This run uses the ASAP7 PDK with modified .lib files. The gates' delay, capacitance and power values were changed, so the results differ from those of the original ASAP7. The other PDK files (.lef, .gds, wire RC) are unchanged.

--- config.mk ---
export PLATFORM = asap7
export DESIGN_NAME = xgmii_rx_framer
export DESIGN_NICKNAME = d
export VERILOG_FILES = /design/src/rtl/xgmii_rx_framer.sv
export SDC_FILE = /design/constraint.sdc
export NUM_CORES = 1
export LEC_CHECK = 0
export BUFFER_PORTS_ARGS = -buffer_cell BUFx2_ASAP7_75t_R
export CAP_MARGIN = 15
export CORE_ASPECT_RATIO = 0.9
export CORE_MARGIN = 2
export CORE_UTILIZATION = 40
export CORNER = TC
export CTS_BUF_LIST = BUFx16f_ASAP7_75t_R
export CTS_CLUSTER_SIZE = 16
export DETAILED_ROUTE_END_ITERATION = 10
export SLEW_MARGIN = 20
export SYNTH_ARGS = -nofsm -noshare
export SYNTH_HDL_FRONTEND = slang
export SYNTH_SLANG_ARGS = --single-unit
export TC_NLDM_LIB_FILES = /design/modified/asap7sc7p5t_AO_RVT_TT_nldm_211120.lib /design/modified/asap7sc7p5t_INVBUF_RVT_TT_nldm_220122.lib /design/modified/asap7sc7p5t_OA_RVT_TT_nldm_211120.lib /design/modified/asap7sc7p5t_SIMPLE_RVT_TT_nldm_211120.lib /design/modified/asap7sc7p5t_SEQ_RVT_TT_nldm_220123.lib
--- constraint.sdc ---
# times in ps, capacitances in fF
create_clock -name sys_clk -period 1320 [get_ports sys_clk]
set_input_delay 0 -clock sys_clk [delete_from_list [all_inputs] [get_ports sys_clk]]
set_output_delay 0 -clock sys_clk [all_outputs]
set_load 1 [all_outputs]
--- src/rtl/xgmii_rx_framer.sv ---
// rtl/xgmii_rx_framer.sv - XGMII receive framer: frame extraction, lane-4 realignment, abort and stats
// Only frame words reach the FIFO; SOF4 frames are shifted by four lanes so FB always lands in lane 0.
module xgmii_rx_framer #(
  parameter int MAX_WORDS = 1200,
  parameter int CNT_W     = 32
) (
  input  logic             sys_clk,
  input  logic             sys_rst,
  input  logic [71:0]      xgmii_rx,
  output logic [71:0]      fifo_din,
  output logic             fifo_wr_en,
  input  logic             fifo_full,
  input  logic             fifo_half,
  output logic [CNT_W-1:0] frame_cnt,
  output logic [CNT_W-1:0] drop_cnt,
  output logic [CNT_W-1:0] err_cnt
);

  localparam logic [71:0]     IDLE_WORD  = 72'hFF_0707070707070707;
  localparam logic [71:0]     ABORT_WORD = 72'hFF_070707070707FDFE;
  localparam int              WC_W       = $clog2(MAX_WORDS + 1);
  localparam logic [WC_W-1:0] WC_LAST    = WC_W'(MAX_WORDS - 1);

  typedef enum logic [1:0] {S_IDLE, S_FRAME, S_FLUSH, S_DROP} state_t;

  state_t           state_q, state_d;
  logic             align_q, align_d;
  logic             fe_seen_q, fe_seen_d;
  logic             wr_en_q, wr_en_d;
  logic [35:0]      hold_q, hold_d;
  logic [71:0]      din_q, din_d;
  logic [WC_W-1:0]  wcnt_q, wcnt_d;
  logic [CNT_W-1:0] frame_q, frame_d, drop_q, drop_d, err_q, err_d;

  logic [7:0]  is_fd, is_fe;
  logic        sof0, sof4_raw, sof4, term_lo, term_hi, term;
  logic [71:0] shifted, flush_word, out_word;
  logic        out_term, admit0, admit4, frame_inc, drop_inc;
  logic [1:0]  err_inc;

  always_comb begin
    is_fd = '0;
    is_fe = '0;
    for (int n = 0; n < 8; n++) begin
      is_fd[n] = xgmii_rx[64+n] && (xgmii_rx[8*n +: 8] == 8'hFD);
      is_fe[n] = xgmii_rx[64+n] && (xgmii_rx[8*n +: 8] == 8'hFE);
    end
  end

  assign sof0     = xgmii_rx[64] && (xgmii_rx[7:0] == 8'hFB);
  assign sof4_raw = xgmii_rx[68] && (xgmii_rx[39:32] == 8'hFB);
  assign term_lo  = |is_fd[3:0];
  assign term_hi  = |is_fd[7:4];
  assign term     = term_lo || term_hi;
  assign sof4     = sof4_raw && !term_lo;

  // hold_q = {ctl[7:4], rxd[63:32]} of the previous word
  assign shifted    = {xgmii_rx[67:64], hold_q[35:32], xgmii_rx[31:0], hold_q[31:0]};
  assign flush_word = {4'hF, hold_q[35:32], 32'h07070707, hold_q[31:0]};
  assign out_word   = align_q ? shifted : xgmii_rx;
  assign out_term   = align_q ? term_lo : term;

  always_comb begin
    state_d   = state_q;
    align_d   = align_q;
    fe_seen_d = fe_seen_q;
    hold_d    = {xgmii_rx[71:68], xgmii_rx[63:32]};
    wr_en_d   = 1'b0;
    din_d     = din_q;
    wcnt_d    = wcnt_q;
    frame_inc = 1'b0;
    drop_inc  = 1'b0;
    err_inc   = 2'd0;
    admit0    = 1'b0;
    admit4    = 1'b0;
    case (state_q)
      S_IDLE: begin
        admit0 = sof0;
        admit4 = !sof0 && sof4;
      end
      S_FRAME: begin
        if (|is_fe && !fe_seen_q) begin
          fe_seen_d = 1'b1;
          err_inc   = err_inc + 2'd1;
        end
        if (fifo_full) begin
          drop_inc = 1'b1;
          state_d  = term ? S_IDLE : S_DROP;
        end else if (sof0 || sof4 || (wcnt_q == WC_LAST && !out_term)) begin
          err_inc = err_inc + 2'd1;
          wr_en_d = 1'b1;
          din_d   = ABORT_WORD;
          state_d = term ? S_IDLE : S_DROP;
        end else begin
          wr_en_d = 1'b1;
          din_d   = out_word;
          wcnt_d  = wcnt_q + WC_W'(1);
          if (out_term) begin
            frame_inc = 1'b1;
            state_d   = S_IDLE;
            admit4    = term_lo && sof4_raw;
          end else if (align_q && term_hi) begin
            state_d = S_FLUSH;
          end
        end
      end
      S_FLUSH: begin
        state_d = S_IDLE;
        if (fifo_full) begin
          drop_inc = 1'b1;
        end else begin
          wr_en_d   = 1'b1;
          din_d     = flush_word;
          frame_inc = 1'b1;
        end
      end
      S_DROP: begin
        if (term) begin
          state_d = S_IDLE;
          admit4  = term_lo && sof4_raw;
        end
      end
      default: state_d = S_IDLE;
    endcase

    // Admission: a back-to-back FD/FB word closes one frame and opens the next here
    if (admit0 || admit4) begin
      fe_seen_d = 1'b0;
      wcnt_d    = '0;
      if (fifo_half || fifo_full) begin
        drop_inc = 1'b1;
        state_d  = S_DROP;
      end else begin
        state_d = S_FRAME;
        align_d = admit4;
        if (admit0 ? |is_fe : |is_fe[7:4]) begin
          fe_seen_d = 1'b1;
          err_inc   = err_inc + 2'd1;
        end
        if (admit0) begin
          wr_en_d = 1'b1;
          din_d   = xgmii_rx;
          wcnt_d  = WC_W'(1);
        end
      end
    end

    frame_d = frame_q + CNT_W'(frame_inc);
    drop_d  = drop_q + CNT_W'(drop_inc);
    err_d   = err_q + CNT_W'(err_inc);
  end

  always_ff @(posedge sys_clk or posedge sys_rst) begin
    if (sys_rst) begin
      state_q   <= S_IDLE;
      align_q   <= 1'b0;
      fe_seen_q <= 1'b0;
      wr_en_q   <= 1'b0;
      hold_q    <= {4'hF, 32'h07070707};
      din_q     <= IDLE_WORD;
      wcnt_q    <= '0;
      frame_q   <= '0;
      drop_q    <= '0;
      err_q     <= '0;
    end else begin
      state_q   <= state_d;
      align_q   <= align_d;
      fe_seen_q <= fe_seen_d;
      wr_en_q   <= wr_en_d;
      hold_q    <= hold_d;
      din_q     <= din_d;
      wcnt_q    <= wcnt_d;
      frame_q   <= frame_d;
      drop_q    <= drop_d;
      err_q     <= err_d;
    end
  end

  assign fifo_din   = din_q;
  assign fifo_wr_en = wr_en_q;
  assign frame_cnt  = frame_q;
  assign drop_cnt   = drop_q;
  assign err_cnt    = err_q;

endmodule

--- asap7_excerpts/config.mk ---
# From asap7/config.mk (excerpt)
# A value set with ?= is a default, which the design's own settings replace.
export DONT_USE_CELLS          = *x1p*_ASAP7* *xp*_ASAP7*
export DONT_USE_CELLS          += SDF* ICG*
export MIN_ROUTING_LAYER       ?= M2
export MIN_CLK_ROUTING_LAYER   ?= M4
export MAX_ROUTING_LAYER       ?= M7
--- asap7_excerpts/tech.lef ---
# From asap7/lef/asap7_tech_1x_201209.lef (excerpt)
LAYER M2
  TYPE ROUTING ;
  DIRECTION HORIZONTAL ;
  WIDTH 0.018 ;
  PITCH 0.045 0.036 ;
END M2
LAYER M3
  TYPE ROUTING ;
  DIRECTION VERTICAL ;
  PITCH 0.036 ;
  WIDTH 0.018 ;
END M3
LAYER M4
  TYPE ROUTING ;
  DIRECTION HORIZONTAL ;
  PITCH 0.048 ;
  WIDTH 0.024 ;
END M4
LAYER M5
  TYPE ROUTING ;
  DIRECTION VERTICAL ;
  PITCH 0.048 ;
  WIDTH 0.024 ;
END M5
LAYER M6
  TYPE ROUTING ;
  DIRECTION HORIZONTAL ;
  PITCH 0.064 ;
  WIDTH 0.032 ;
END M6
LAYER M7
  TYPE ROUTING ;
  DIRECTION VERTICAL ;
  PITCH 0.064 ;
  WIDTH 0.032 ;
  TYPE ROUTING ;
  DIRECTION VERTICAL ;
END M7
# From asap7/lef/asap7sc7p5t_28_R_1x_220121a.lef (excerpt)
SITE asap7sc7p5t
  CLASS CORE ;
  SIZE 0.054 BY 0.270 ;
END asap7sc7p5t
--- asap7_excerpts/setRC.tcl ---
# From asap7/setRC.tcl (excerpt)
# Resistance in kohm and capacitance in fF, per um of wire. Final timing uses extracted values instead.
set_layer_rc -layer M2 -resistance 4.62311E-02 -capacitance 1.84542E-01
set_layer_rc -layer M3 -resistance 3.63251E-02 -capacitance 1.53955E-01
set_layer_rc -layer M4 -resistance 2.03083E-02 -capacitance 1.89434E-01
set_layer_rc -layer M5 -resistance 1.93005E-02 -capacitance 1.71593E-01
set_layer_rc -layer M6 -resistance 1.18619E-02 -capacitance 1.76146E-01
set_layer_rc -layer M7 -resistance 1.25311E-02 -capacitance 1.47030E-01
set_wire_rc -signal -resistance 3.23151E-02 -capacitance 1.73323E-01
set_wire_rc -clock -resistance 5.13971E-02 -capacitance 1.44549E-01
--- asap7_excerpts/modified/cells.lib ---
/* modified .lib: these are not the original PDK's values */
/* An excerpt, not the whole library; the values are the modified ones that the flow read. It holds,
   for a selection of cell families, the type with the most total area after synthesis of the first
   run. It also covers part of the worst setup path after synthesis of the first run. Some of that
   path's arcs have their delay table, with only the index points near the path's slews and loads.
   Of an arc's conditions, only those that set its delay on the path are kept. The other tables are
   samples, cut to their first index points. All files have the units and conditions of the first.
   Everything else is left out. */
/* /design/modified/asap7sc7p5t_AO_RVT_TT_nldm_211120.lib (modified) */
library (asap7sc7p5t_AO_RVT_TT_nldm_211120) {
  delay_model : table_lookup;
  capacitive_load_unit (1,ff);
  leakage_power_unit : "1pW";
  time_unit : "1ps";
  voltage_unit : "1V";
  nom_voltage : 0.7;
  lu_table_template (delay_template_7x7_x1) {
    variable_1 : input_net_transition;
    variable_2 : total_output_net_capacitance;
  }
  cell (AO222x2_ASAP7_75t_R) {
    area : 0.17496;
    leakage_power () {
      value : 100.499;
    }
    pin (Y) {
      direction : output;
      function : "(A1 * A2) + (B1 * B2) + (C1 * C2)";
    }
    pin (A1) {
      direction : input;
      capacitance : 0.772622;
    }
    pin (A2) {
      direction : input;
      capacitance : 0.725679;
    }
    pin (B1) {
      direction : input;
      capacitance : 0.767601;
    }
    pin (B2) {
      direction : input;
      capacitance : 0.703655;
    }
    pin (C1) {
      direction : input;
      capacitance : 0.830693;
    }
    pin (C2) {
      direction : input;
      capacitance : 0.76956;
    }
  }
  cell (AOI211x1_ASAP7_75t_R) {
    area : 0.17496;
    pin (Y) {
      direction : output;
      function : "(!A1 * !B * !C) + (!A2 * !B * !C)";
      timing () {
        related_pin : "B";
        timing_sense : negative_unate;
        timing_type : combinational;
        when : "(!A1 * A2 * !C)";
        cell_rise (delay_template_7x7_x1) {
          index_1 ("20, 40");
          index_2 ("2.88, 5.76, 11.52");
          values ( \
            "30.903, 48.4237, 83.5029", \
            "36.2158, 53.8355, 88.9214" \
          );
        }
      }
    }
    pin (A1) {
      direction : input;
      capacitance : 1.15811;
    }
    pin (A2) {
      direction : input;
      capacitance : 1.27613;
    }
    pin (B) {
      direction : input;
      capacitance : 1.24175;
    }
    pin (C) {
      direction : input;
      capacitance : 1.35951;
    }
  }
}
/* /design/modified/asap7sc7p5t_INVBUF_RVT_TT_nldm_220122.lib (modified) */
library (asap7sc7p5t_INVBUF_RVT_TT_nldm_211120) {
  lu_table_template (delay_template_7x7_x1) {
    variable_1 : input_net_transition;
    variable_2 : total_output_net_capacitance;
  }
  power_lut_template (power_template_7x7_x1) {
    variable_1 : input_transition_time;
    variable_2 : total_output_net_capacitance;
  }
  cell (BUFx2_ASAP7_75t_R) {
    area : 0.0729;
    leakage_power () {
      value : 83.2199;
    }
    pin (Y) {
      direction : output;
      function : "A";
      timing () {
        related_pin : "A";
        timing_sense : positive_unate;
        timing_type : combinational;
        cell_rise (delay_template_7x7_x1) {
          index_1 ("20, 40, 80");
          index_2 ("5.76, 11.52, 23.04");
          values ( \
            "21.4439, 29.2671, 44.8235", \
            "25.2436, 33.1003, 48.6167", \
            "30.3382, 38.2371, 53.7902" \
          );
        }
      }
    }
    pin (A) {
      direction : input;
      capacitance : 0.614421;
    }
  }
  cell (INVx1_ASAP7_75t_R) {
    area : 0.04374;
    leakage_power () {
      value : 19.4403;
    }
    pin (Y) {
      direction : output;
      function : "!A";
      timing () {
        related_pin : "A";
        timing_sense : negative_unate;
        timing_type : combinational;
        cell_rise (delay_template_7x7_x1) {
          index_1 ("5, 10, 20");
          index_2 ("0.72, 1.44");
          values ( \
            "7.87415, 11.219", \
            "9.91727, 13.2421", \
            "13.2162, 17.4062" \
          );
        }
      }
      internal_power () {
        related_pin : "A";
        rise_power (power_template_7x7_x1) {
          index_1 ("5, 10, 20");
          index_2 ("0.72, 1.44, 2.88");
          values ( \
            "0.15197, 0.155946, 0.158632", \
            "0.145296, 0.149047, 0.150196", \
            "0.142956, 0.145327, 0.150041" \
          );
        }
      }
    }
    pin (A) {
      direction : input;
      capacitance : 0.886497;
    }
  }
}
/* /design/modified/asap7sc7p5t_OA_RVT_TT_nldm_211120.lib (modified) */
library (asap7sc7p5t_OA_RVT_TT_nldm_211120) {
  lu_table_template (delay_template_7x7_x1) {
    variable_1 : input_net_transition;
    variable_2 : total_output_net_capacitance;
  }
  cell (OA222x2_ASAP7_75t_R) {
    area : 0.17496;
    leakage_power () {
      value : 116.766;
    }
    pin (Y) {
      direction : output;
      function : "(A1 * B1 * C1) + (A1 * B1 * C2) + (A1 * B2 * C1) + (A1 * B2 * C2) + (A2 * B1 * C1) + (A2 * B1 * C2) + (A2 * B2 * C1) + (A2 * B2 * C2)";
      timing () {
        related_pin : "A1";
        timing_sense : positive_unate;
        timing_type : combinational;
        cell_rise (delay_template_7x7_x1) {
          index_1 ("5, 10");
          index_2 ("1.44, 2.88");
          values ( \
            "31.873, 36.2525", \
            "33.1877, 37.5747" \
          );
        }
      }
    }
    pin (A1) {
      direction : input;
      capacitance : 0.742229;
    }
    pin (A2) {
      direction : input;
      capacitance : 0.687242;
    }
    pin (B1) {
      direction : input;
      capacitance : 0.686192;
    }
    pin (B2) {
      direction : input;
      capacitance : 0.628629;
    }
    pin (C1) {
      direction : input;
      capacitance : 0.691087;
    }
    pin (C2) {
      direction : input;
      capacitance : 0.649136;
    }
  }
}
/* /design/modified/asap7sc7p5t_SIMPLE_RVT_TT_nldm_211120.lib (modified) */
library (asap7sc7p5t_SIMPLE_RVT_TT_nldm_211120) {
  lu_table_template (delay_template_7x7_x1) {
    variable_1 : input_net_transition;
    variable_2 : total_output_net_capacitance;
  }
  power_lut_template (power_template_7x7_x1) {
    variable_1 : input_transition_time;
    variable_2 : total_output_net_capacitance;
  }
  cell (AND2x2_ASAP7_75t_R) {
    area : 0.08748;
    leakage_power () {
      value : 70.3994;
    }
    pin (Y) {
      direction : output;
      function : "(A * B)";
      timing () {
        related_pin : "A";
        timing_sense : positive_unate;
        timing_type : combinational;
        cell_rise (delay_template_7x7_x1) {
          index_1 ("5, 10");
          index_2 ("1.44, 2.88, 5.76");
          values ( \
            "13.3427, 15.8031, 20.0777", \
            "14.1744, 16.6274, 20.9185" \
          );
        }
      }
    }
    pin (A) {
      direction : input;
      capacitance : 0.657323;
    }
    pin (B) {
      direction : input;
      capacitance : 0.715798;
    }
  }
  cell (FAx1_ASAP7_75t_R) {
    area : 0.20412;
    leakage_power () {
      value : 74.2661;
    }
    pin (CON) {
      direction : output;
      function : "(!A * !B) + (!A * !CI) + (!B * !CI)";
      timing () {
        related_pin : "CI";
        timing_sense : negative_unate;
        timing_type : combinational;
        when : "(A * !B)";
        cell_fall (delay_template_7x7_x1) {
          index_1 ("10, 20, 40");
          index_2 ("0.72, 1.44, 2.88");
          values ( \
            "11.2045, 14.2481, 20.2095", \
            "13.4086, 16.4714, 22.5", \
            "17.3535, 21.072, 27.0963" \
          );
        }
      }
    }
    pin (SN) {
      direction : output;
      function : "(A * B * !CI) + (A * !B * CI) + (!A * B * CI) + (!A * !B * !CI)";
    }
    pin (A) {
      direction : input;
      capacitance : 1.77215;
    }
    pin (B) {
      direction : input;
      capacitance : 1.93681;
    }
    pin (CI) {
      direction : input;
      capacitance : 1.44963;
    }
  }
  cell (NAND2x1_ASAP7_75t_R) {
    area : 0.08748;
    leakage_power () {
      value : 50.1795;
    }
    pin (Y) {
      direction : output;
      function : "(!A) + (!B)";
      timing () {
        related_pin : "A";
        timing_sense : negative_unate;
        timing_type : combinational;
        cell_rise (delay_template_7x7_x1) {
          index_1 ("5, 10, 20");
          index_2 ("0.72, 1.44, 2.88");
          values ( \
            "10.5846, 13.6081, 19.5053", \
            "12.3343, 15.4571, 21.3345", \
            "16.0657, 19.1296, 25.0799" \
          );
        }
      }
    }
    pin (A) {
      direction : input;
      capacitance : 1.40606;
    }
    pin (B) {
      direction : input;
      capacitance : 1.40627;
    }
  }
  cell (NOR2x1_ASAP7_75t_R) {
    area : 0.08748;
    leakage_power () {
      value : 46.7758;
    }
    pin (Y) {
      direction : output;
      function : "(!A * !B)";
      timing () {
        related_pin : "B";
        timing_sense : negative_unate;
        timing_type : combinational;
        cell_rise (delay_template_7x7_x1) {
          index_1 ("40, 80");
          index_2 ("2.88, 5.76, 11.52");
          values ( \
            "31.4825, 44.5754, 69.922", \
            "41.0199, 58.6117, 85.3627" \
          );
        }
      }
    }
    pin (A) {
      direction : input;
      capacitance : 1.00136;
    }
    pin (B) {
      direction : input;
      capacitance : 1.01718;
    }
  }
  cell (OR3x1_ASAP7_75t_R) {
    area : 0.08748;
    leakage_power () {
      value : 63.2234;
    }
    pin (Y) {
      direction : output;
      function : "(A) + (B) + (C)";
    }
    pin (A) {
      direction : input;
      capacitance : 0.715726;
    }
    pin (B) {
      direction : input;
      capacitance : 0.669205;
    }
    pin (C) {
      direction : input;
      capacitance : 0.669551;
    }
  }
  cell (OR4x1_ASAP7_75t_R) {
    area : 0.10206;
    pin (Y) {
      direction : output;
      function : "(A) + (B) + (C) + (D)";
      timing () {
        related_pin : "A";
        timing_sense : positive_unate;
        timing_type : combinational;
        cell_fall (delay_template_7x7_x1) {
          index_1 ("10, 20, 40");
          index_2 ("2.88, 5.76, 11.52");
          values ( \
            "40.6312, 51.0031, 69.5385", \
            "42.8054, 53.1887, 71.7495", \
            "48.1185, 58.5099, 77.0573" \
          );
        }
      }
    }
    pin (A) {
      direction : input;
      capacitance : 0.721372;
    }
    pin (B) {
      direction : input;
      capacitance : 0.667745;
    }
    pin (C) {
      direction : input;
      capacitance : 0.66281;
    }
    pin (D) {
      direction : input;
      capacitance : 0.686351;
    }
  }
  cell (TIEHIx1_ASAP7_75t_R) {
    area : 0.04374;
    leakage_power () {
      value : 0.561173;
    }
    pin (H) {
      direction : output;
      function : "1";
    }
  }
  cell (XNOR2x2_ASAP7_75t_R) {
    area : 0.16038;
    leakage_power () {
      value : 82.7879;
    }
    pin (Y) {
      direction : output;
      function : "(A * B) + (!A * !B)";
      timing () {
        related_pin : "B";
        timing_sense : negative_unate;
        timing_type : combinational;
        when : "!A";
        cell_rise (delay_template_7x7_x1) {
          index_1 ("5, 10, 20, 40");
          index_2 ("1.44, 2.88, 5.76");
          values ( \
            "20.3046, 22.6824, 27.0073", \
            "21.4109, 23.7728, 28.0985", \
            "23.56, 25.9397, 30.2664", \
            "27.1217, 29.4993, 33.8242" \
          );
        }
      }
      internal_power () {
        related_pin : "B";
        when : "!A";
        rise_power (power_template_7x7_x1) {
          index_1 ("5, 10, 20");
          index_2 ("1.44, 2.88");
          values ( \
            "0.514176, 0.522405", \
            "0.510019, 0.517907", \
            "0.503897, 0.511786" \
          );
        }
      }
    }
    pin (A) {
      direction : input;
      capacitance : 0.933749;
    }
    pin (B) {
      direction : input;
      capacitance : 0.902734;
    }
  }
}
/* /design/modified/asap7sc7p5t_SEQ_RVT_TT_nldm_220123.lib (modified) */
library (asap7sc7p5t_SEQ_RVT_TT_nldm_220123) {
  lu_table_template (delay_template_7x7) {
    variable_1 : input_net_transition;
    variable_2 : total_output_net_capacitance;
  }
  power_lut_template (passive_power_template_7x1) {
    variable_1 : input_transition_time;
  }
  cell (DFFASRHQNx1_ASAP7_75t_R) {
    area : 0.37908;
    leakage_power () {
      value : 118.308;
    }
    pin (QN) {
      direction : output;
      function : "IQN";
      timing () {
        related_pin : "CLK";
        timing_sense : non_unate;
        timing_type : rising_edge;
        cell_fall (delay_template_7x7) {
          index_1 ("5, 10");
          index_2 ("2.88, 5.76");
          values ( \
            "42.3461, 50.8065", \
            "43.4356, 51.8959" \
          );
        }
      }
    }
    pin (CLK) {
      direction : input;
      capacitance : 0.55085;
      internal_power () {
        when : "(!D * !RESETN * !SETN * !QN)";
        rise_power (passive_power_template_7x1) {
          index_1 ("5, 10");
          values ( \
            "0.459264, 0.454266" \
          );
        }
      }
    }
    pin (D) {
      direction : input;
      capacitance : 0.668398;
    }
    pin (RESETN) {
      direction : input;
      capacitance : 0.88035;
    }
    pin (SETN) {
      direction : input;
      capacitance : 1.28455;
    }
    ff (IQN,IQNN) {
      clear : "!SETN";
      clocked_on : "CLK";
      next_state : "!D";
      preset : "!RESETN";
    }
  }
}
# results with the modified .lib
# --- Yosys cells after proc, flatten, opt, wreduce, memory -nomap -nowiden ---
# Index checks and enable logic that the tools add are counted.
totals:
  wordCells: 146
  reg_bits: 220
  input_bits: 76
  out_inout_bits: 169
classes:
  n_bitwise: 1
  n_addsub: 6
  muxes: 57
  reduce_logical: 46
  n_eq_ne: 26
op_table:
  columns: ["operator", "count"]
  rows:
  - ["72-bit 2-to-1 mux", 7]
  - ["8-bit == test (second input constant)", 18]
  - ["72-bit case mux with 2 select lines", 1]
  - ["32-bit by 1-bit adder with 32-bit output", 2]
  - ["11-bit 2-to-1 mux", 4]
  - ["32-bit by 2-bit adder with 32-bit output", 1]
  - ["2-bit 2-to-1 mux", 15]
  - ["1-bit 2-to-1 mux", 27]
  - ["1-bit logical AND", 24]
  - ["4-bit OR reduction", 3]
  - ["11-bit by 1-bit adder with 11-bit output (second input constant)", 1]
  - ["11-bit == test (second input constant)", 1]
  - ["8-bit OR reduction", 1]
  - ["6-bit inequality test (second input constant)", 1]
  - ["2-bit case mux with 3 select lines", 1]
  - ["3-bit AND reduction", 2]
  - ["1-bit logical OR", 5]
  - ["2-bit by 1-bit adder with 2-bit output (second input constant)", 2]
  - ["2-bit == test (second input constant)", 2]
  - ["1-bit logical NOT", 4]
  - ["2-bit by 1-bit inequality test with 1-bit output (second input constant)", 2]
  - ["2-bit AND reduction", 2]
  - ["2-bit nonzero test", 2]
  - ["4-bit nonzero test", 1]
  - ["other kinds (7)", 7]

# --- Logic depth before layout (Yosys ltp) ---
# Gate-level depths: netlist of the first run.
logic_depth:
  depth_word: 16
  mapped_depth: 15
  ltp_nobuf: 13

# --- Worst setup path before layout of the first run ---
# No wires, ideal clock.
synth_timing:
  path_type: "flip-flop to flip-flop"
  startpoint: "reg wcnt_q[0]"
  endpoint: "reg err_q[19], in the netlist err_cnt[19]"
  path_slack_ps: 810.2
  required_ps: 1308.4
  n_path_buf: 1
  arrival_ps: 498.1
  setup_time_ps: 11.6
  stages_incl_launch_ff: 14
  synth_period_minus_slack_ps: 509.8
  cell_sequence: "DFFASRHQNx1 OR4x1 OR4x1 OR4x1 AOI211x1 NOR2x1 NOR2x1 BUFx2 AO32x1 FAx1 OR2x2 OR4x1 OR3x1 XNOR2x2"
synth_via:
  elab_chain_len: 11
  elab_cells_between_ends: 15
  classes_between: "add/sub: 2; eq/ne: 1; mux: 9; reduce/logical: 3"
synth_rtl:
  columns: ["item", "line_no", "source"]
  rows:
  - ["from (decl)", "32", "logic [WC_W-1:0] wcnt_q, wcnt_d;"]
  - ["from (signal assigned)", "172", "wcnt_q <= wcnt_d;"]
  - ["11-bit == test (*)", "89", "end else if (sof0 || sof4 || (wcnt_q == WC_LAST && !out_term)) begin"]
  - ["1-bit logical AND (*)", "89", null]
  - ["1-bit logical OR (*)", "89", null]
  - ["2-bit 2-to-1 mux", "89", null]
  - ["2-bit 2-to-1 mux", "86", "if (fifo_full) begin"]
  - ["2-bit 2-to-1 mux", "76", "case (state_q)"]
  - ["2-bit by 1-bit adder with 2-bit output", "138", "err_inc = err_inc + 2'd1;"]
  - ["2-bit 2-to-1 mux", "136", "if (admit0 ? |is_fe : |is_fe[7:4]) begin"]
  - ["2-bit 2-to-1 mux", "130", "if (fifo_half || fifo_full) begin"]
  - ["2-bit 2-to-1 mux (*)", "127", "if (admit0 || admit4) begin"]
  - ["32-bit by 2-bit adder with 32-bit output (*)", "150", "err_d = err_q + CNT_W'(err_inc);"]
  - ["named net err_d[19]", "33", "logic [CNT_W-1:0] frame_q, frame_d, drop_q, drop_d, err_q, err_d;"]
  - ["to (signal assigned)", "175", "err_q <= err_d;"]
  - ["to (decl)", "33", null]
# The timed path passes the listed nets; every way through them passes the cells marked *.
# A chain may end at the register's enable or synchronous reset.

# --- Worst setup path after layout of the first run ---
# Same ends and word-level chain as after synthesis.

# --- Cells and area after synthesis of the first run, for the excerpt's cell types ---
synth_cell_usage:
  columns: ["lib_cell", "count", "area_um2"]
  rows:
  - ["DFFASRHQNx1", 220, 83.398]
  - ["XNOR2x2", 85, 13.632]
  - ["INVx1", 233, 10.191]
  - ["AO222x2", 36, 6.299]
  - ["OR3x1", 65, 5.686]
  - ["OA222x2", 23, 4.024]
  - ["OR4x1", 35, 3.572]
  - ["AND2x2", 31, 2.712]
  - ["BUFx2", 33, 2.406]
  - ["NOR2x1", 22, 1.925]
  - ["NAND2x1", 18, 1.575]
  - ["FAx1", 1, 0.204]
  - ["AOI211x1", 1, 0.175]
  - ["TIEHIx1", 1, 0.044]
  - ["other types (21)", 200, 21.987]
  - ["total", 1004, 157.828]

# --- Slew, load and delay along the worst setup path after synthesis of the first run ---
# No wires, ideal clock.
synth_path_start:
  path_type: "flip-flop to flip-flop"
  launch_clock_arrival_ps: 0.0
synth_arcs:
  columns: ["lib_cell", "pins", "edge_in_out", "input_transition_ps", "load_fF", "cell_delay_ps", "out_arrival_ps"]
  rows:
  - ["DFFASRHQNx1", "CLK to QN", "rise to fall", 0.0, 3.86, 44.1, 44.1]
  - ["OR4x1", "A to Y", "fall to fall", 28.0, 3.61, 47.6, 91.7]
  - ["OR4x1", "C to Y", "fall to fall", 31.4, 0.69, 38.6, 130.3]
  - ["OR4x1", "D to Y", "fall to fall", 13.1, 2.62, 44.9, 175.2]
  - ["AOI211x1", "B to Y", "fall to rise", 25.4, 4.23, 40.6, 215.8]
  - ["NOR2x1", "A to Y", "rise to fall", 66.6, 3.22, 40.6, 256.4]
  - ["NOR2x1", "B to Y", "fall to rise", 44.0, 5.20, 43.4, 299.7]
  - ["BUFx2", "A to Y", "rise to rise", 60.8, 6.52, 28.9, 328.7]
  - ["AO32x1", "B1 to Y", "rise to rise", 22.6, 1.45, 33.8, 362.5]
  - ["FAx1", "CI to CON", "rise to fall", 20.9, 0.61, 13.1, 375.6]
  - ["OR2x2", "A to Y", "fall to fall", 18.6, 3.28, 29.2, 404.8]
  - ["OR4x1", "C to Y", "fall to fall", 16.3, 2.10, 42.7, 447.5]
  - ["OR3x1", "C to Y", "fall to fall", 22.2, 0.80, 30.1, 477.6]
  - ["XNOR2x2", "B to Y", "fall to rise", 11.9, 0.67, 20.6, 498.1]
synth_path_end:
  arrival_ps: 498.1
  required_ps: 1308.4
  path_slack_ps: 810.2

# results with the modified .lib
==> impl_metrics.ini, run 1 <==
[synth]
synth-main-ff-cell = DFFASRHQNx1
yosysSeqAreaShare_pct = 52.8
syn_area_per_cell_um2 = 0.157
async_flop_share_pct = 100
synth_cells = 1004
synth_compound_area_share_pct = 13.8
synth_simple_gate_area_share_pct = 15.6
netlist_area_um2 = 158
synth_xor_area_share_pct = 9.49
synth_cell_types = 35
ys_warn_count = 1
synth_fa_ha_area_share_pct = 0.129
synth_comb_area_leader = simple AND/OR/NAND/NOR gates
synth_seq_cells = 220

[timing]
setup-violations-final = 0
rsz0062_at_grt = false
drv_slew = 0
max_freq_mhz = 1670
worst_pin_slew_ps = 226
relSlewSlack_pct = 29.4
tns_ps = 0
hold_violations = 0
setup_ws_ps = 721
post-route-period-util_pct = 45.4
min_period_ps = 599
finClkSkew_ps = 6.69

[setup_path]
worstPathArrival_ps = 633
end_kind = register
worstReg2RegEnd = err_cnt[19]$_DFF_PP0_
cp.buffers_inverters = 0
critPathMaxFanout = 17
cp.required_ps = 1354
r2r_setup_slack_ps = 721
crit_path_top_delay_cell = NOR2x1
cp_top_family = simple AND/OR/NAND/NOR gates
regToRegStartpoint = wcnt_q[0]$_DFFE_PP0P_
timing_worst_setup_path_type = register to register
cp_slowest_stage_delay_ps = 96
worstSetupStartpointType = register
cpMostUsedCell = OR4x1
worst_r2r_path_depth = 12
crit_chain = OR4x1 -> OR4x1 -> OR4x1 -> AOI211x1 -> NOR2x1 -> NOR2x1 -> AO32x1 -> FAx1 -> OR2x2 -> OR4x1 -> OR3x1 -> XNOR2x2

[power]
power_frac_comb_pct = 30.6
pwr-share-clk_pct = 23.2
peakVddDrop_uv = 1950
p_per_area_mw_per_mm2 = 4240
leakage_nw = 78.1
p_seq_share_pct = 46.1
finalPower_uw = 902
power.internal_uw = 682
swShare_pct = 24.4
p_sw_uw = 220

[die]
die_y_um = 22.8
start_util_pct = 40.6
core-area_um2 = 388
die-area_um2 = 570
ioPinCount = 245
rows = 69
fp.dieW_um = 24.9

[place]
place_congestion = 0.565
dp_slack_ps = 731
place_hpwl_um = 3070
port_buffers = 244

[cells_and_area]
fin_util_pct = 54.7
areaGrowthSynthToFinish_pct = 34.7
regArea_um2 = 83.4
drive_gt1_share_pct = 44.3
nets = 1795
mostFrequentLayoutCell = BUFx2
fillers = 2000
num_antenna_cells = 0
final_cell_mix = BUFx2 (505), INVx1 (232), DFFASRHQNx1 (220), TIEHIx1 (220), XNOR2x2 (85)
multi_input_area_um2 = 61.6

[cts]
post-cts-setup-buffers = 0
ctsRootBufferMaster = BUFx16f
clock_sinks = 220
post_cts_resized = 0
numCtsBuffers = 17
cts_buffer_depth = 3
htreeDepth = 1
clkTransAtPathRegs_ps = 14
tritoncts = done
clock_latency_ps = 50
cts_hold_buf = 261

[detailed_routing]
wl_per_cell_um = 2.39
drt-m2-wl_um = 1600
remaining_drc_errors = 0
num_vias = 12967
routed_wl_um = 4440
routed-wl-m4_um = 568
wl_m3_um = 2080
drtAntennaViolNets = 0
drtIter0Drc = 317
vias_per_cell = 6.99
detail_route.first_pass.iterations = 4

[global_route]
first_global_vias = 11679
grt_max_degree = 113
globalRouteOverflowTotal = 0
grt_usage_pct = 9.11
grt_pass1_wl_um = 6740

[hold_path]
min_to = fifo_din[14]$_DFF_PP0_
min-delay-start = xgmii_rx[14]
whs_path_depth = 4
hp-class = primary input to register

[job]
cap_violations = 0

[run_status]
status = complete, no violations
==> synthesized netlist by cell type (9+ instances only) <==
| master | instances | share of area, % |
|---|---|---|
| AND2x2 | 31 | 1.7 |
| AND3x1 | 24 | 1.3 |
| AND4x1 | 26 | 1.7 |
| AO21x1 | 18 | 1.0 |
| AO222x2 | 36 | 4.0 |
| AO22x1 | 9 | 0.75 |
| BUFx2 | 33 | 1.5 |
| DFFASRHQNx1 | 220 | 53 |
| INVx1 | 233 | 6.5 |
| NAND2x1 | 18 | 1.0 |
| NOR2x1 | 22 | 1.2 |
| OA21x2 | 24 | 1.6 |
| OA222x2 | 23 | 2.5 |
| OAI21x1 | 16 | 1.2 |
| OAI22x1 | 9 | 0.83 |
| OR2x2 | 19 | 1.1 |
| OR3x1 | 65 | 3.6 |
| OR4x1 | 35 | 2.3 |
| OR5x1 | 19 | 1.4 |
| XNOR2x2 | 85 | 8.6 |
==> power groups by stage <==
stage / clock [mW] / combinational [mW] / sequential (mW)
after floorplan: 0 / 0.167 / 0.422
after global placement: 0 / 0.247 / 0.420
after detailed placement: 0 / 0.248 / 0.420
after CTS: 0.212 / 0.275 / 0.416
after global routing: 0.218 / 0.287 / 0.418
final: 0.210 / 0.276 / 0.416
==> layer usage <==
metal | global-route usage [%] | vias to the layer above | share of wire (%)
M1 | - | 4598 | -
M2 | 21.1 | 7212 | 36
M3 | 17.7 | 964 | 47
M4 | 3.42 | 193 | 13
M5 | 2.41 | 0 | 4.4
M6 | 0 | 0 | 0
M7 | 0 | - | 0
==> cells by family (layout without fill, tap and decap cells) <==
family	after synthesis	count (layout)
buf+inv	268	763
simple gates	263	263
flops	220	220
compound gates	158	158
xor+xnor	93	93
fa+ha+maj	1	1
other cells	1	220
==> state kept, by name (all words and copies together) (netlist names) <==
| name | flops |
|---|---|
| fifo_din | 72 |
| hold_q | 36 |
| drop_cnt | 32 |
| err_cnt | 32 |
| frame_cnt | 32 |
| wcnt_q | 11 |
| state_q | 2 |
| align_q | 1 |
| fe_seen_q | 1 |
| fifo_wr_en | 1 |
==> how the worst max path moves through the flow <==
| stage | start | end | slack [ps] | cells after the start |
|---|---|---|---|---|
| 5_1_grt | wcnt_q[0]$_DFFE_PP0P_ | err_cnt[19]$_DFF_PP0_ | 701 | 12 |
| 3_5_place_dp | wcnt_q[0]$_DFFE_PP0P_ | err_cnt[19]$_DFF_PP0_ | 731 | 12 |
| 4_1_cts | wcnt_q[0]$_DFFE_PP0P_ | err_cnt[19]$_DFF_PP0_ | 725 | 12 |
| 6_report | wcnt_q[0]$_DFFE_PP0P_ | err_cnt[19]$_DFF_PP0_ | 721 | 12 |
| 2_1_floorplan | sys_rst | fifo_din[0]$_DFF_PP1_ | 182 | 1 |
| 3_3_place_gp | wcnt_q[0]$_DFFE_PP0P_ | err_cnt[19]$_DFF_PP0_ | 739 | 12 |
==> metrics by stage <==
step                      cells  hold WS, ps  instance area (µm²)
final                      1856         2.33                  213
after global routing       1856         1.76                  213
after CTS                  1853       0.0632                  212
after detailed placement   1573         6.39                  187
after global placement     1573         6.30                  187
after floorplan            1223        -6.54                  167
==> worst min-delay path, cell delays in order <==
cell	delay, ps
BUFx2	10
BUFx2	13
BUFx2	14
OA21x2	23
==> layout make-up <==
| cell class | instances | share of cell area [%] |
|---|---|---|
| flip-flops and latches | 220 | 39.2 |
| tie cells | 220 | 4.53 |
| inverters | 233 | 4.81 |
| clock buffers | 17 | 2.56 |
| well taps | 138 | 1.89 |
| multi-input cells | 515 | 29.0 |
| clock inverters | 2 | 0.185 |
| repair buffers | 511 | 17.8 |
No activity file was read; power rests on OpenSTA's default activity.
==> inputs of run 2 (changes only) <==
- clock period: 1320 -> 520 ps (I/O delays scaled with it)
# results with the modified .lib
==> impl_metrics.ini, run 2 (synthesis gave the netlist of run 1 again) <==
[run_status]
status = complete, no violations

[cts]
clock_latency_ps = 49
clkTransAtPathRegs_ps = 11
numCtsBuffers = 17
ctsRootBufferMaster = BUFx16f
htreeDepth = 1
cts_buffer_depth = 3
tritoncts = done
clock_sinks = 220
post_cts_resized = 0

[timing]
setup-violations-final = 0
tns_ps = 0
worst_pin_slew_ps = 243
max_freq_mhz = 2040
relSlewSlack_pct = 24.1
drv_slew = 0
post-route-period-util_pct = 94.1
min_period_ps = 489
hold_violations = 0
finClkSkew_ps = 5.70
rsz0062_at_grt = false

[die]
rows = 69
die_y_um = 22.8
start_util_pct = 40.6
fp.dieW_um = 24.9
die-area_um2 = 570
ioPinCount = 245
core-area_um2 = 388

[detailed_routing]
drtIter0Drc = 339
drt-m2-wl_um = 1590
wl_per_cell_um = 2.39
routed_wl_um = 4470
detail_route.first_pass.iterations = 4
remaining_drc_errors = 0
drtAntennaViolNets = 0
num_vias = 13056
vias_per_cell = 6.99
wl_m3_um = 2090
routed-wl-m4_um = 558

[setup_path]
worstPathArrival_ps = 525
end_kind = register
cp.required_ps = 556
r2r_setup_slack_ps = 31
timing_worst_setup_path_type = register to register
worstSetupStartpointType = register
critPathMaxFanout = 5

[hold_path]
hp-class = primary input to register

[place]
place_hpwl_um = 3100
port_buffers = 244
place_congestion = 0.569

[cells_and_area]
final_cell_mix = BUFx2 (508), INVx1 (232), DFFASRHQNx1 (220), TIEHIx1 (220), XNOR2x2 (85)
areaGrowthSynthToFinish_pct = 35.1
largest_register_ffs = 72
nets = 1807
num_antenna_cells = 0
mostFrequentLayoutCell = BUFx2
fin_util_pct = 54.9
drive_gt1_share_pct = 44.7

[global_route]
globalRouteOverflowTotal = 0
grt_usage_pct = 9.14
grt_pass1_wl_um = 6760
grt_max_degree = 75
first_global_vias = 11894

[job]
cap_violations = 0

[power]
peakVddDrop_uv = 4350
leakage_nw = 78.8
p_per_area_mw_per_mm2 = 10800
[run 2: cell types whose count changed in the layout (fill, tap and decap cells not counted)]
cell / before / now
BUFx6f: 3 / 1
INVx8: 0 / 1
BUFx24: 1 / 0
BUFx3: 2 / 14
INVx4: 1 / 0
BUFx2: 505 / 508
[run 2: worst paths after layout]
check	end	cells after the start	from
worst min register to register	state_q[1]$_DFFE_PP0P_	1	state_q[0]$_DFFE_PP0P_
worst max register to register	err_cnt[19]$_DFF_PP0_	14	wcnt_q[1]$_DFFE_PP0P_
min in group asynchronous	fifo_din[61]$_DFF_PP0_	5	sys_rst
worst max-delay path	err_cnt[19]$_DFF_PP0_	14	wcnt_q[1]$_DFFE_PP0P_
max in group asynchronous	fifo_din[18]$_DFF_PP1_	6	sys_rst
worst min-delay path	hold_q[31]$_DFF_PP0_	5	xgmii_rx[63]
[run 2: timing repair]
action,in CTS,in global routing
hold endpoints to repair,137,2
setup buffers,0,2
setup endpoints to repair,0,1
hold buffers,263,1
[run 2: power by group]
part | internal, mW | leakage, nW | switching, mW
sequential | 0.979 | 15.4 | 0.0774
combinational | 0.432 | 58.0 | 0.276
clock | 0.325 | 5.39 | 0.209
total | 1.74 | 78.8 | 0.562
[run 2: routing by layer]
layer | track usage [%] | vias to the layer above | part of all wire [%]
M7 | 0 | - | 0
M6 | 0 | 0 | 0
M5 | 2.81 | 0 | 5.1
M4 | 3.15 | 199 | 12
M3 | 17.9 | 1045 | 47
M2 | 21.0 | 7190 | 36
M1 | - | 4622 | -
[run 2: cell type report]
cell class              count  area, µm²
fillers                  1955        175
flip-flops and latches    220       83.4
multi-input cells         515       61.6
repair buffers            523       38.4
inverters                 233       10.3
tie cells                 220       9.62
clock buffers              17       5.45
well taps                 138       4.02
clock inverters             2      0.394
[run 2: metrics by stage]
stage               instances  worst slack (ps)  hold slack, ps  area, µm²  power (mW)
finish                   1868              30.7            4.15        213        2.30
global placement         1583              19.1            6.22        188        1.69
detailed placement       1583              15.9            6.23        188        1.70
floorplan                1223              10.2           -6.54        167        1.49
CTS                      1865              13.6           0.310        213        2.30
global route             1868              16.6            1.01        213        2.35
[run 2: critical path, stage by stage (launching register included)]
cell and delay, ps:
DFFASRHQNx1 45, OR4x1 51, OR4x1 40, OR4x1 46, AOI211x1 20, BUFx3 18, OAI21x1 21, AO21x1 39
XNOR2x1 25, NOR2x1 23, FAx1 16, OR2x2 31, OR4x1 45, OR3x1 31, XNOR2x2 21
==> inputs of run 3 (changes only) <==
- clock period: 520 -> 550 ps (I/O delays scaled with it)
# results with the modified .lib
==> impl_metrics.ini, run 3 (synthesis gave the netlist of run 1 again) <==
[setup_path]
cp.required_ps = 585
critPathMaxFanout = 5
worstPathArrival_ps = 548
worstSetupStartpointType = register
worst_r2r_path_depth = 13
end_kind = register
timing_worst_setup_path_type = register to register

[timing]
drv_slew = 0
relSlewSlack_pct = 20.2
tns_ps = 0
finClkSkew_ps = 6.22
hold_violations = 0
min_period_ps = 513
setup-violations-final = 0
post-route-period-util_pct = 93.3
rsz0062_at_grt = false
timing.hold.ws_ps = 3.72
max_freq_mhz = 1950
setup_ws_ps = 37.0
worst_pin_slew_ps = 255

[cells_and_area]
nets = 1778
mostFrequentLayoutCell = BUFx2
final_cell_mix = BUFx2 (484), INVx1 (232), DFFASRHQNx1 (220), TIEHIx1 (220), XNOR2x2 (85)
drive_gt1_share_pct = 43.7
num_antenna_cells = 0
largest_register_ffs = 72
areaGrowthSynthToFinish_pct = 33.5

[global_route]
globalRouteOverflowTotal = 0
grt_usage_pct = 9.15
grt_max_degree = 109
first_global_vias = 11860
grt_pass1_wl_um = 6780

[cts]
cts_buffer_depth = 3
htreeDepth = 1
numCtsBuffers = 17
ctsRootBufferMaster = BUFx16f
clock_sinks = 220
post-cts-setup-buffers = 0
tritoncts = done
clkTransAtPathRegs_ps = 10
post_cts_resized = 0
clock_latency_ps = 50

[power]
pwr-share-clk_pct = 23.2
leakage_nw = 77.0
p_seq_share_pct = 46.6
peakVddDrop_uv = 4940
p_sw_uw = 520
p_per_area_mw_per_mm2 = 10200
power.internal_mw = 1.62
power_frac_comb_pct = 30.2
swShare_pct = 24.3

[detailed_routing]
remaining_drc_errors = 0
drtIter0Drc = 429
detail_route.first_pass.iterations = 4
routed_wl_um = 4470
vias_per_cell = 6.98
drtAntennaViolNets = 0
wl_per_cell_um = 2.43
num_vias = 12835

[die]
ioPinCount = 245
start_util_pct = 40.6
die_y_um = 22.8
core-area_um2 = 388
fp.dieW_um = 24.9
die-area_um2 = 570
rows = 69

[place]
place_hpwl_um = 3110
port_buffers = 244
place_congestion = 0.570
dp_slack_ps = 42.5

[run_status]
status = complete, no violations

[hold_path]
whs_path_depth = 4
hp-class = primary input to register

[job]
cap_violations = 0
run 3: final timing paths:
check	start	endpoint	slack (ps)
setup / recovery	wcnt_q[0]$_DFFE_PP0P_	err_cnt[19]$_DFF_PP0_	37
hold / removal	xgmii_rx[30]	fifo_din[30]$_DFF_PP0_	4
setup reg to reg	wcnt_q[0]$_DFFE_PP0P_	err_cnt[19]$_DFF_PP0_	37
hold reg to reg	state_q[0]$_DFFE_PP0P_	state_q[1]$_DFFE_PP0P_	49
max in group asynchronous	sys_rst	fifo_din[32]$_DFF_PP1_	379
min in group asynchronous	sys_rst	fifo_din[61]$_DFF_PP0_	5
run 3: layout make-up:
type	count	area (µm²)
sequential	220	83.4
multi-input combinational	515	61.6
clock inverter	1	0.0729
tie	220	9.62
inverter	233	10.3
clock buffer	17	5.45
tap	138	4.02
timing repair buffer	494	36.2
fill	2020	178
run 3: per-layer routing:
layer | track usage [%] | vias up | share of wire [%] | wire length, µm
M1 | - | 4563 | - | -
M5 | 2.65 | 0 | 4.7 | 211
M4 | 3.14 | 193 | 12 | 552
M2 | 20.9 | 7087 | 36 | 1590
M6 | 0 | 0 | 0 | 0
M7 | 0 | - | 0 | 0
M3 | 18.1 | 992 | 47 | 2120
run 3: stage by stage:
stage	cell area (µm²)	util (%)	std cells	total power, mW
3_3_place_gp	188	48.3	1580	1.60
3_5_place_dp	188	48.3	1580	1.60
5_1_grt	211	54.2	1838	2.20
4_1_cts	211	54.2	1838	2.15
6_report	211	54.2	1838	2.14
2_1_floorplan	167	-	1223	1.40
run 3: power by group through the flow:
stage | combinational, mW | clock [mW] | sequential (mW)
4_1_cts | 0.648 | 0.502 | 0.999
3_3_place_gp | 0.593 | 0 | 1.01
6_report | 0.647 | 0.497 | 0.999
2_1_floorplan | 0.401 | 0 | 1.00
5_1_grt | 0.674 | 0.517 | 1.00
3_5_place_dp | 0.595 | 0 | 1.01
run 3: worst max-delay path, stage by stage, from the launching register on:
cell,delay (ps)
DFFASRHQNx1,47
OR4x1,51
OR4x1,41
OR4x1,46
AOI211x1,46
OAI21x1,35
AO21x1,39
XNOR2x1,25
NOR2x1,23
FAx1,16
OR2x2,32
OR4x1,45
OR3x1,31
XNOR2x2,21
run 3: what timing repair did:
action                                 4_1_cts  5_1_grt
endpoints found under the hold margin      105        0
hold buffers                               240        0
setup endpoints to repair                    0        0
